--- src/rtl/var_fork_top.sv ---
// var_fork_top: splits each {zero_mean_data, variance} beat into two independently drained FIFO branches,
// tagging the data branch with a row-end TLAST.
module var_fork_top #(
  parameter int DATA_W    = 128,
  parameter int VAR_W     = 16,
  parameter int DEPTH     = 4,
  parameter int ROW_BEATS = 8
)(
  input  logic                    aclk,
  input  logic                    arstn,
  input  logic [DATA_W+VAR_W-1:0] S_AXIS_TDATA,
  input  logic                    S_AXIS_TVALID,
  output logic                    S_AXIS_TREADY,
  output logic [DATA_W-1:0]       M_AXIS_0_TDATA,
  output logic                    M_AXIS_0_TVALID,
  input  logic                    M_AXIS_0_TREADY,
  output logic                    M_AXIS_0_TLAST,
  output logic [VAR_W-1:0]        M_AXIS_1_TDATA,
  output logic                    M_AXIS_1_TVALID,
  input  logic                    M_AXIS_1_TREADY
);
  localparam int AW = $clog2(DEPTH);
  localparam int CW = AW + 1;
  localparam int BW = ROW_BEATS > 1 ? $clog2(ROW_BEATS) : 1;
  logic [DATA_W:0]    mem0 [DEPTH];
  logic [VAR_W-1:0]   mem1 [DEPTH];
  logic [AW-1:0]      wp0, rp0, wp1, rp1;
  logic [CW-1:0]      cnt0, cnt1;
  logic [BW-1:0]      beat;
  logic               wr, rd0, rd1, last_in;
  assign S_AXIS_TREADY   = arstn && cnt0 < CW'(DEPTH) && cnt1 < CW'(DEPTH);
  assign wr              = S_AXIS_TVALID && S_AXIS_TREADY;
  assign last_in         = beat == BW'(ROW_BEATS - 1);
  assign M_AXIS_0_TVALID = cnt0 != '0;
  assign M_AXIS_1_TVALID = cnt1 != '0;
  assign rd0             = M_AXIS_0_TVALID && M_AXIS_0_TREADY;
  assign rd1             = M_AXIS_1_TVALID && M_AXIS_1_TREADY;
  assign M_AXIS_0_TDATA  = mem0[rp0][DATA_W-1:0];
  // Stale memory may hold a 1 in the TLAST bit, so gate it while the branch is empty
  assign M_AXIS_0_TLAST  = mem0[rp0][DATA_W] && M_AXIS_0_TVALID;
  assign M_AXIS_1_TDATA  = mem1[rp1];
  always_ff @(posedge aclk)
    if (wr) begin
      mem0[wp0] <= {last_in, S_AXIS_TDATA[DATA_W+VAR_W-1:VAR_W]};
      mem1[wp1] <= S_AXIS_TDATA[VAR_W-1:0];
    end
  always_ff @(posedge aclk or negedge arstn)
    if (!arstn) begin
      wp0  <= '0;
      rp0  <= '0;
      wp1  <= '0;
      rp1  <= '0;
      cnt0 <= '0;
      cnt1 <= '0;
      beat <= '0;
    end else begin
      wp0  <= wr ? wp0 + AW'(1) : wp0;
      wp1  <= wr ? wp1 + AW'(1) : wp1;
      beat <= wr ? (last_in ? '0 : beat + BW'(1)) : beat;
      rp0  <= rd0 ? rp0 + AW'(1) : rp0;
      rp1  <= rd1 ? rp1 + AW'(1) : rp1;
      cnt0 <= cnt0 + CW'(wr) - CW'(rd0);
      cnt1 <= cnt1 + CW'(wr) - CW'(rd1);
    end
endmodule

--- config.mk ---
export PLATFORM = asap7
export DESIGN_NAME = var_fork_top
export DESIGN_NICKNAME = d
export VERILOG_FILES = /design/src/rtl/var_fork_top.sv
export SDC_FILE = /design/constraint.sdc
export NUM_CORES = 1
export LEC_CHECK = 0
export ABC_AREA = 1
export CORE_AREA = 2 2 28.5 41.9
export CORNER = BC
export DETAILED_ROUTE_END_ITERATION = 8
export DIE_AREA = 0 0 30.5 43.9
export DONT_BUFFER_PORTS = 1
export PLACE_DENSITY = 0.62
export REMOVE_ABC_BUFFERS = 1
export SYNTH_ARGS = -nofsm -noshare
export SYNTH_HDL_FRONTEND = slang
export SYNTH_SLANG_ARGS = --single-unit
--- constraint.sdc ---
# times in ps, capacitances in fF
create_clock -name aclk -period 460 [get_ports aclk]
set_input_delay 23 -clock aclk [delete_from_list [all_inputs] [get_ports aclk]]
set_output_delay 23 -clock aclk [all_outputs]
set_load 0.5 [all_outputs]
==> results of run 1 <==
==> per-layer routing <==
layer | vias up | track usage [%] | share of wire [%]
M7 | - | 0 | 0
M6 | 0 | 0 | 0
M5 | 2 | 1.42 | 2.1
M4 | 216 | 2.69 | 9.5
M3 | 1700 | 20.4 | 52
M2 | 17800 | 20.7 | 37
M1 | 12600 | - | -
==> stage by stage <==
stage	hold slack [ps]	TNS, ps	utilization (%)
floorplan	6.10	-689543	-
global placement	8.86	0	39.5
detailed placement	8.82	0	39.5
CTS	-53.6	0	45.6
global route	0.216	0	47.7
finish	4.07	0	47.7
==> how the worst max path moves through the flow <==
stage	endpoint	cells after the start	slack (ps)	from
2_1_floorplan	M_AXIS_0_TLAST	4	-1190	rp0[1]
3_3_place_gp	cnt1[1]	7	139	cnt1[2]
3_5_place_dp	cnt1[1]	7	144	cnt1[2]
4_1_cts	M_AXIS_0_TDATA[49]	5	112	rp0[0]
5_1_grt	M_AXIS_0_TDATA[49]	5	88	rp0[0]
6_report	M_AXIS_0_TDATA[49]	5	103	rp0[0]
==> placed cells by master, fill, tap and decap left out, drive strengths merged <==
cell type / netlist / final
NAND3: 3 / 3
OA21: 2 / 2
NOR2: 12 / 12
BUF: 281 / 1120
AOI21: 3 / 3
NAND2: 167 / 167
INV: 455 / 461
OR4: 2 / 2
MAJ: 1 / 1
DFFHQN: 580 / 580
AND2: 5 / 5
DFFASRHQN: 17 / 17
FA: 2 / 2
XOR2: 11 / 11
CKINVDC: 0 / 1
OAI21: 874 / 874
TIEHI: 1 / 17
AO21: 871 / 871
NOR3: 1 / 1
==> logic make-up after synthesis <==
group                      count (synthesis)  synth area share, %
AOI/OAI and AO/OA                       1750                 42.8
xor gates and xnor gates                  11                0.422
adders and majority gates                  3                0.129
buffers and inverters                    736                 10.4
DFF                                      597                 42.0
other                                      1               0.0105
and+or+nand+nor                          190                 4.23
==> cell type report <==
cell class | instances | area (µm²)
inverter | 455 | 20.0
tap | 368 | 10.7
timing repair buffer | 1073 | 81.1
multi-input combinational | 1954 | 199
clock buffer | 47 | 12.2
clock inverter | 7 | 0.904
sequential | 597 | 176
fill | 5155 | 548
tie | 17 | 0.744
==> flip-flops by register name (all words and copies together), names as in the netlist <==
signal	cells
cnt1	3
wp1	2
wp0	2
rp0	2
cnt0	3
beat	3
mem1	64
rp1	2
mem0	516
==> worst min-delay path, stage by stage <==
cell and delay, ps:
BUFx2 10, BUFx2 12, BUFx2 13, INVx1 6
AOI21x1 8, NAND2x1 10, NAND3x1 9, NAND2x1 6
==> what timing repair did <==
item / 4_1_cts / 5_1_grt
endpoints found under the hold margin: 603 / 222
setup buffers: 0 / 0
hold buffers: 707 / 296
==> power by group <==
part / switching, mW / total, mW / internal, mW / leakage (nW)
clock: 0.710 / 1.47 / 0.759 / 12.6
combinational: 3.21 / 5.79 / 2.58 / 156
sequential: 0.569 / 4.36 / 3.79 / 90.9
total: 4.49 / 11.6 / 7.13 / 259
==> metrics.cfg, run 1 <==
[global_routing]
overflow=0
grt_start_max_net_pins=140
track_usage_pct=9.37
grt_pass1_vias=28900
grt_pass1_wl_um=16300

[critical_path]
crit_arrival_ps=334
cp_max_fo=50
path_common_cell=AO21x1
path_buf_inv=2
cpLargestDelayFamily=buffers and inverters
r2r-end=mem0[1][39]
crit_chain=INVx3 -> BUFx3 -> AO21x1 -> AO21x1 -> NAND2x1
required_ps=437
ff2ff_setup_slack_ps=106
crit_path_start_kind=flip-flop
crit_path_top_delay_cell=BUFx3
worstRegToRegCells=6
crit_type=flip-flop to primary output
cp-end-kind=primary output
max_stage_delay_ps=53
r2r_start=cnt1[2]

[synth]
synthArstFlopShare_pct=2.85
synth.cells.most_frequent=OAI21x1 (874), AO21x1 (871), DFFHQNx1 (580)
yosysTopAreaCell=DFFHQNx1
synthTopCellsByArea=DFFHQNx1 (40%), OAI21x1 (24%), AO21x1 (18%)
synth_cells=3288
syn_area_per_cell_um2=0.127
yosysUniqueCellTypes=26
synth_flop_cell=DFFHQNx1
synth.most_common_cell=OAI21x1
yosysTopAreaCellShare_pct=40.5
netlist_area_um2=418
synth-seq-cells=597
ys_seq_area_share_pct=42.0
ys_warn_count=1

[sta]
clock.fmax_ghz=2.80
final.min_clock_period_ps=357
hold_viol=0
maxSlewViolCount=0
finalWorstSetupSlack_ps=103
period_share_pct=77.6
setup_violations=0
slew_headroom_pct=7.48
rsz0062_at_grt=no
tightest_slew_ps=296
fin_skew_ps=11.0

[placement]
routabilityCongestion=0.547
dp_hpwl_um=6370
post_dp_cell_area_um2=414
io_buffer_count=0
post-place-ws_ps=144
placedCellCount=3460

[detailed_routing]
totalWireLength_um=11100
first_pass_iters=5
drc_errors=0
antenna_left=0
routedWlPerCell_um=2.45
m3WireLength_um=5700
vias=32300
routed_via_density=7.15
dr_wl_m4_um=1050
drt_iter0_drc=563
drt-m2-wl_um=4070

[final_layout]
diodes=0
final_cell_area_um2=500
syn2layout_area_growth_pct=19.8
fin_nets=4279
finalNonFillerCells=4518
drive_gt1_share_pct=28.0

[clock_tree]
cts_resized=0
numCtsBuffers=30
root_buffer=BUFx8
h-tree-depth=1
clock_latency_ps=82
path_clk_slew_ps=16
cts_tree=done
clk_path_buf_depth=3
cts_sinks=597

[floorplan]
initial_core_util_pct=39.8
die-area_um2=1340
pin_count=297
placementRows=147
core_um2=1050
die-height_um=43.9
die_w_um=30.5

[power_and_ir_drop]
p_per_area_nw_per_um2=23200
leakagePower_nw=259
ir_drop_uv=9390
power_mw=11.6

[hold_path]
min_path_cells=8
min-delay-start=M_AXIS_0_TREADY
min_path_type=input port to flip-flop
min_to=cnt0[0]

[status]
outcome=finished clean

[job]
drv_cap=0

Note: power is estimated with default switching activity, not from simulation.
==> inputs of run 2 (changes only) <==
- clock period: 460 -> 340 ps (I/O delays scaled with it)
==> metrics.cfg, run 2 (synthesized netlist as in run 1, its figures left out) <==
[clock_tree]
h-tree-depth=1  ; unchanged
numCtsBuffers=30  ; unchanged
path_clk_slew_ps=17  ; about the same
clock_latency_ps=81  ; about the same
clk_path_buf_depth=3  ; unchanged
cts_resized=0  ; unchanged
root_buffer=BUFx8
cts_tree=done
cts_sinks=597  ; unchanged

[sta]
final.min_clock_period_ps=342
slew_headroom_pct=-13.1  ; -21 points
period_share_pct=101
timing.setup.tns_ps=-3.01  ; -3.01 ps
tightest_slew_ps=362  ; +65.7 ps
setup_violations=2  ; +2
maxSlewViolCount=29  ; +29
rsz0062_at_grt=yes
fin_skew_ps=8.38  ; -2.59 ps
finalWorstSetupSlack_ps=-2.43  ; -105 ps
clock.fmax_ghz=2.92
hold_viol=0  ; unchanged

[placement]
io_buffer_count=0  ; unchanged
dp_hpwl_um=6480  ; +1.6%
routabilityCongestion=0.540  ; -1.3%
post_dp_cell_area_um2=417  ; +0.71%
post-place-ws_ps=71.3  ; -73.1 ps
placedCellCount=3483  ; +0.66%

[critical_path]
cpLargestDelayFamily=simple AND/OR/NAND/NOR gates
required_ps=410  ; -27 ps
crit_path_start_kind=flip-flop
crit_chain=NAND2x2 -> NOR3x2 -> BUFx6f -> AO21x1 -> OAI21x1 -> BUFx2
r2r-end=mem0[1][116]
path_buf_inv=2  ; unchanged
worstRegToRegCells=6  ; unchanged
crit_arrival_ps=412  ; +78 ps
max_stage_delay_ps=62  ; +9 ps
crit_path_top_delay_cell=DFFASRHQNx1
crit_type=flip-flop to flip-flop
cp-end-kind=flip-flop
cp_max_fo=86  ; +72%
ff2ff_setup_slack_ps=-2  ; -108 ps
r2r_start=cnt1[2]

[floorplan]
die-height_um=43.9  ; unchanged
die_w_um=30.5  ; unchanged
pin_count=297  ; unchanged
initial_core_util_pct=39.8  ; unchanged
placementRows=147  ; unchanged
die-area_um2=1340  ; unchanged
core_um2=1050  ; unchanged

[detailed_routing]
totalWireLength_um=11200  ; +1.0%
antenna_left=0  ; unchanged
routed_via_density=7.11  ; -0.52%
vias=33200  ; +3.0%
drc_errors=0  ; unchanged
drt_iter0_drc=498  ; -12%
routedWlPerCell_um=2.39  ; -2.4%
first_pass_iters=4  ; -1

[global_routing]
grt_start_max_net_pins=91  ; -35%
grt_pass1_vias=29400  ; +1.5%
overflow=0  ; unchanged
track_usage_pct=9.36  ; -0.015 points
grt_pass1_wl_um=16300  ; +0.31%

[final_layout]
top_register=mem0
final_cell_area_um2=513  ; +2.6%
fin_nets=4435  ; +3.6%
final_common_cell=BUFx2
diodes=0  ; unchanged
final_cell_mix=BUFx2 (1138), OAI21x1 (874), AO21x1 (871)
reg_top3=mem0 x516, mem1 x64
drive_gt1_share_pct=30.7  ; +2.6 points
finalNonFillerCells=4676  ; +3.5%
largest_register_ffs=516  ; unchanged
syn2layout_area_growth_pct=22.9

[hold_path]
min_path_cells=7  ; -1
min_to=mem0[2][49]
min-delay-start=S_AXIS_TDATA[65]
min_path_type=input port to flip-flop

[status]
violations=slew limit, setup timing
outcome=finished, violations left

[power_and_ir_drop]
leakagePower_nw=270  ; +4.1%
ir_drop_uv=14200  ; +51%
p_per_area_nw_per_um2=31000  ; +33%

[job]
drv_cap=0  ; unchanged

## run 2: cell types whose count changed in the layout (fill, tap and decap cells not counted), sizes merged
cell,delta
INV,+1
BUF,+157
## run 2: layer usage
layer | track usage, % | part of all wire, % | routed length, µm
M2 | 20.7 | 37 | 4080
M3 | 20.2 | 52 | 5780
M4 | 2.79 | 9.7 | 1080
M5 | 1.48 | 2.0 | 228
M6 | 0 | 0 | 0
M7 | 0 | 0 | 0
## run 2: final cells by class
cell class | count | area (µm²)
tap | 368 | 10.7
timing repair buffer | 1229 | 93.8
fill | 5222 | 535
sequential | 597 | 176
inverter | 455 | 20.0
multi-input combinational | 1954 | 199
clock inverter | 8 | 1.06
clock buffer | 48 | 12.5
tie | 17 | 0.744
## run 2: per-stage QoR
| step | hold WS, ps | power (mW) | util, % |
|---|---|---|---|
| finish | 2.13 | 15.9 | 49.0 |
| global route | 0.148 | 16.5 | 49.0 |
| CTS | -60.9 | 15.7 | 46.0 |
| detailed placement | 3.19 | 13.3 | 39.7 |
| global placement | 3.77 | 13.2 | 39.7 |
| floorplan | 0.0965 | 12.0 | - |
## run 2: worst reg2reg max path, stage by stage, from the launching register on
cell,delay [ps]
DFFASRHQNx1,62
NAND2x2,25
NOR3x2,42
BUFx6f,34
AO21x1,146
OAI21x1,7
BUFx2,17
## run 2: where the power goes
part	switching (mW)	internal, mW
Clock	0.979	1.05
Sequential	0.772	5.13
Combinational	4.39	3.56
Total	6.14	9.75
## run 2: how the worst max path moves through the flow
stage,startpoint,end,slack (ps),cells past startpoint
final,cnt1[2],mem0[1][116],-2,6
after global routing,cnt1[2],mem0[1][116],0.2,6
after CTS,rp0[1],M_AXIS_0_TDATA[54],33,5
after detailed placement,cnt1[2],mem0[1][126],71,6
after global placement,cnt1[2],mem0[1][42],72,6
after floorplan,rp0[1],M_AXIS_0_TLAST,-1304,4
## run 2: repair_timing
| item | in CTS | in global routing |
|---|---|---|
| hold buffers | 709 | 426 |
| endpoints found under the hold margin | 607 | 268 |
| pin swaps | 0 | 1 |
| endpoints found under the setup margin | 94 | 3 |
| gates cloned | 0 | 0 |
| setup buffers | 1 | 0 |
==> inputs of run 3 (changes only) <==
--- a/config.mk
+++ b/config.mk
@@ -15,2 +15,3 @@
 export REMOVE_ABC_BUFFERS = 1
+export SETUP_SLACK_MARGIN = 10.0
 export SYNTH_ARGS = -nofsm -noshare
==> constraint.sdc (replaced) <==
# times in ps, capacitances in fF
create_clock -name aclk -period 340 [get_ports aclk]
set_input_delay 34 -clock aclk [delete_from_list [all_inputs] [get_ports aclk]]
set_output_delay 34 -clock aclk [all_outputs]
set_load 0.5 [all_outputs]
==> metrics.cfg, run 3 (synthesized netlist as in run 1, its figures left out) <==
[clock_tree]
h-tree-depth=1  ; unchanged
clk_path_buf_depth=3  ; unchanged
clock_latency_ps=81  ; about the same
numCtsBuffers=30  ; unchanged
cts_tree=done
root_buffer=BUFx8
cts_sinks=597  ; unchanged
path_clk_slew_ps=24  ; +7 ps

[final_layout]
top_register=mem0
reg_top3=mem0 x516, mem1 x64
final_cell_mix=OAI21x1 (874), AO21x1 (871), BUFx2 (861)
fin_nets=4145  ; -6.5%
nFillCells=5211  ; -0.21%
diodes=0  ; unchanged
final_common_cell=OAI21x1
final_cell_area_um2=492  ; -4.2%
largest_register_ffs=516  ; unchanged
finalNonFillerCells=4385  ; -6.2%
drive_gt1_share_pct=25.7  ; -5.0 points
syn2layout_area_growth_pct=17.7

[placement]
routabilityCongestion=0.552  ; +2.2%
dp_hpwl_um=6550  ; +1.2%
io_buffer_count=0  ; unchanged
post_dp_cell_area_um2=415  ; -0.38%
post-place-ws_ps=61.2  ; -10.2 ps
placedCellCount=3469  ; -0.40%

[sta]
slew_headroom_pct=12.2  ; +25 points
fin_skew_ps=8.99  ; +0.604 ps
final.min_clock_period_ps=325  ; -17.5 ps
period_share_pct=95.6  ; -5.2 points
maxSlewViolCount=0  ; -100%
finalWorstSetupSlack_ps=15.1  ; +17.5 ps
hold_viol=0  ; unchanged
clock.fmax_ghz=3.08  ; +5.4%
rsz0062_at_grt=yes
hold_ws_ps=1.20  ; -0.933 ps
setup_violations=0  ; -2
tightest_slew_ps=281  ; -80.7 ps

[global_routing]
track_usage_pct=9.44  ; +0.082 points
grt_pass1_wl_um=16500  ; +0.88%
grt_pass1_vias=29200  ; -0.43%
grt_start_max_net_pins=82  ; -9.9%
overflow=0  ; unchanged

[detailed_routing]
drc_errors=0  ; unchanged
routed_via_density=7.27  ; +2.3%
drt_iter0_drc=459  ; -7.8%
dr_wl_m4_um=1010  ; -6.2%
antenna_left=0  ; unchanged
vias=31900  ; -4.1%
routedWlPerCell_um=2.52  ; +5.4%
drt-m2-wl_um=4170  ; +2.3%
first_pass_iters=4  ; unchanged
totalWireLength_um=11000  ; -1.1%
m3WireLength_um=5600  ; -3.2%

[floorplan]
die_w_um=30.5  ; unchanged
initial_core_util_pct=39.8  ; unchanged
placementRows=147  ; unchanged
die-height_um=43.9  ; unchanged
die-area_um2=1340  ; unchanged
pin_count=297  ; unchanged
core_um2=1050  ; unchanged

[status]
outcome=finished clean

[critical_path]
crit_arrival_ps=291  ; -122 ps
crit_path_start_kind=flip-flop
worstRegToRegCells=5  ; -1
cp_max_fo=53  ; -38%
crit_type=flip-flop to primary output
required_ps=306  ; -104 ps
cp-end-kind=primary output

[power_and_ir_drop]
ir_drop_uv=11100  ; -22%
power_mw=15.7  ; -1.2%
leakagePower_nw=254  ; -5.7%
p_per_area_nw_per_um2=31900  ; +3.1%

[job]
drv_cap=0  ; unchanged

[hold_path]
min_path_type=input port to flip-flop
min_path_cells=6  ; -1

## run 3: final cells by class
type,instances,area [µm²],area share (%)
clock buffers,46,11.9,2.41
repair buffers,938,72.0,14.6
clock inverters,9,1.76,0.359
well taps,368,10.7,2.18
repair inverters,1,0.0583,0.0119
tie cells,17,0.744,0.151
flip-flops and latches,597,176,35.7
multi-input cells,1954,199,40.5
inverters,455,20.0,4.07
## run 3: power breakdown
group          internal (mW)  leakage, nW  switching [mW]
Combinational           3.46          151            4.33
Sequential              5.13         90.9           0.797
Clock                   1.00         12.4           0.982
Total                   9.59          254            6.11
## run 3: path summary, 6_finish.rpt
path                       slack (ps)               from                  to
hold / removal                      1  S_AXIS_TDATA[140]        mem0[0][124]
max in group asynchronous         302              arstn              rp0[0]
setup reg to reg                   35             wp0[1]          mem0[2][7]
min in group asynchronous          11              arstn              wp1[1]
setup / recovery                   15             rp0[1]  M_AXIS_0_TDATA[72]
hold reg to reg                    42         mem1[3][1]          mem1[3][1]
## run 3: timing repair
item	in CTS	in global routing
hold buffers	707	148
gates resized for setup	0	8
gates cloned	0	1
setup buffers	3	2
endpoints found under the setup margin	117	92
pin swaps	0	12
endpoints found under the hold margin	603	149
## run 3: worst max-delay path, stage by stage (launching register included)
cell,delay [ps]
DFFASRHQNx1,47
BUFx3,21
BUFx3,17
BUFx6f,18
AO21x1,36
AO21x1,18
NAND2x1,11
## run 3: per-stage QoR
| stage | utilization [%] | setup TNS (ps) |
|---|---|---|
| after CTS | 45.8 | 0 |
| after global routing | 46.9 | 0 |
| final | 46.9 | 0 |
| after floorplan | - | -777559 |
| after global placement | 39.6 | 0 |
| after detailed placement | 39.6 | 0 |
## run 3: metal layers
metal / GRT usage [%] / vias to the layer above / part of all wire, %
M4: 2.65 / 211 / 9.2
M2: 21.1 / 17700 / 38
M7: 0 / - / 0
M1: - / 12300 / -
M6: 0 / 0 / 0
M5: 1.69 / 0 / 2.3
M3: 20.2 / 1664 / 51
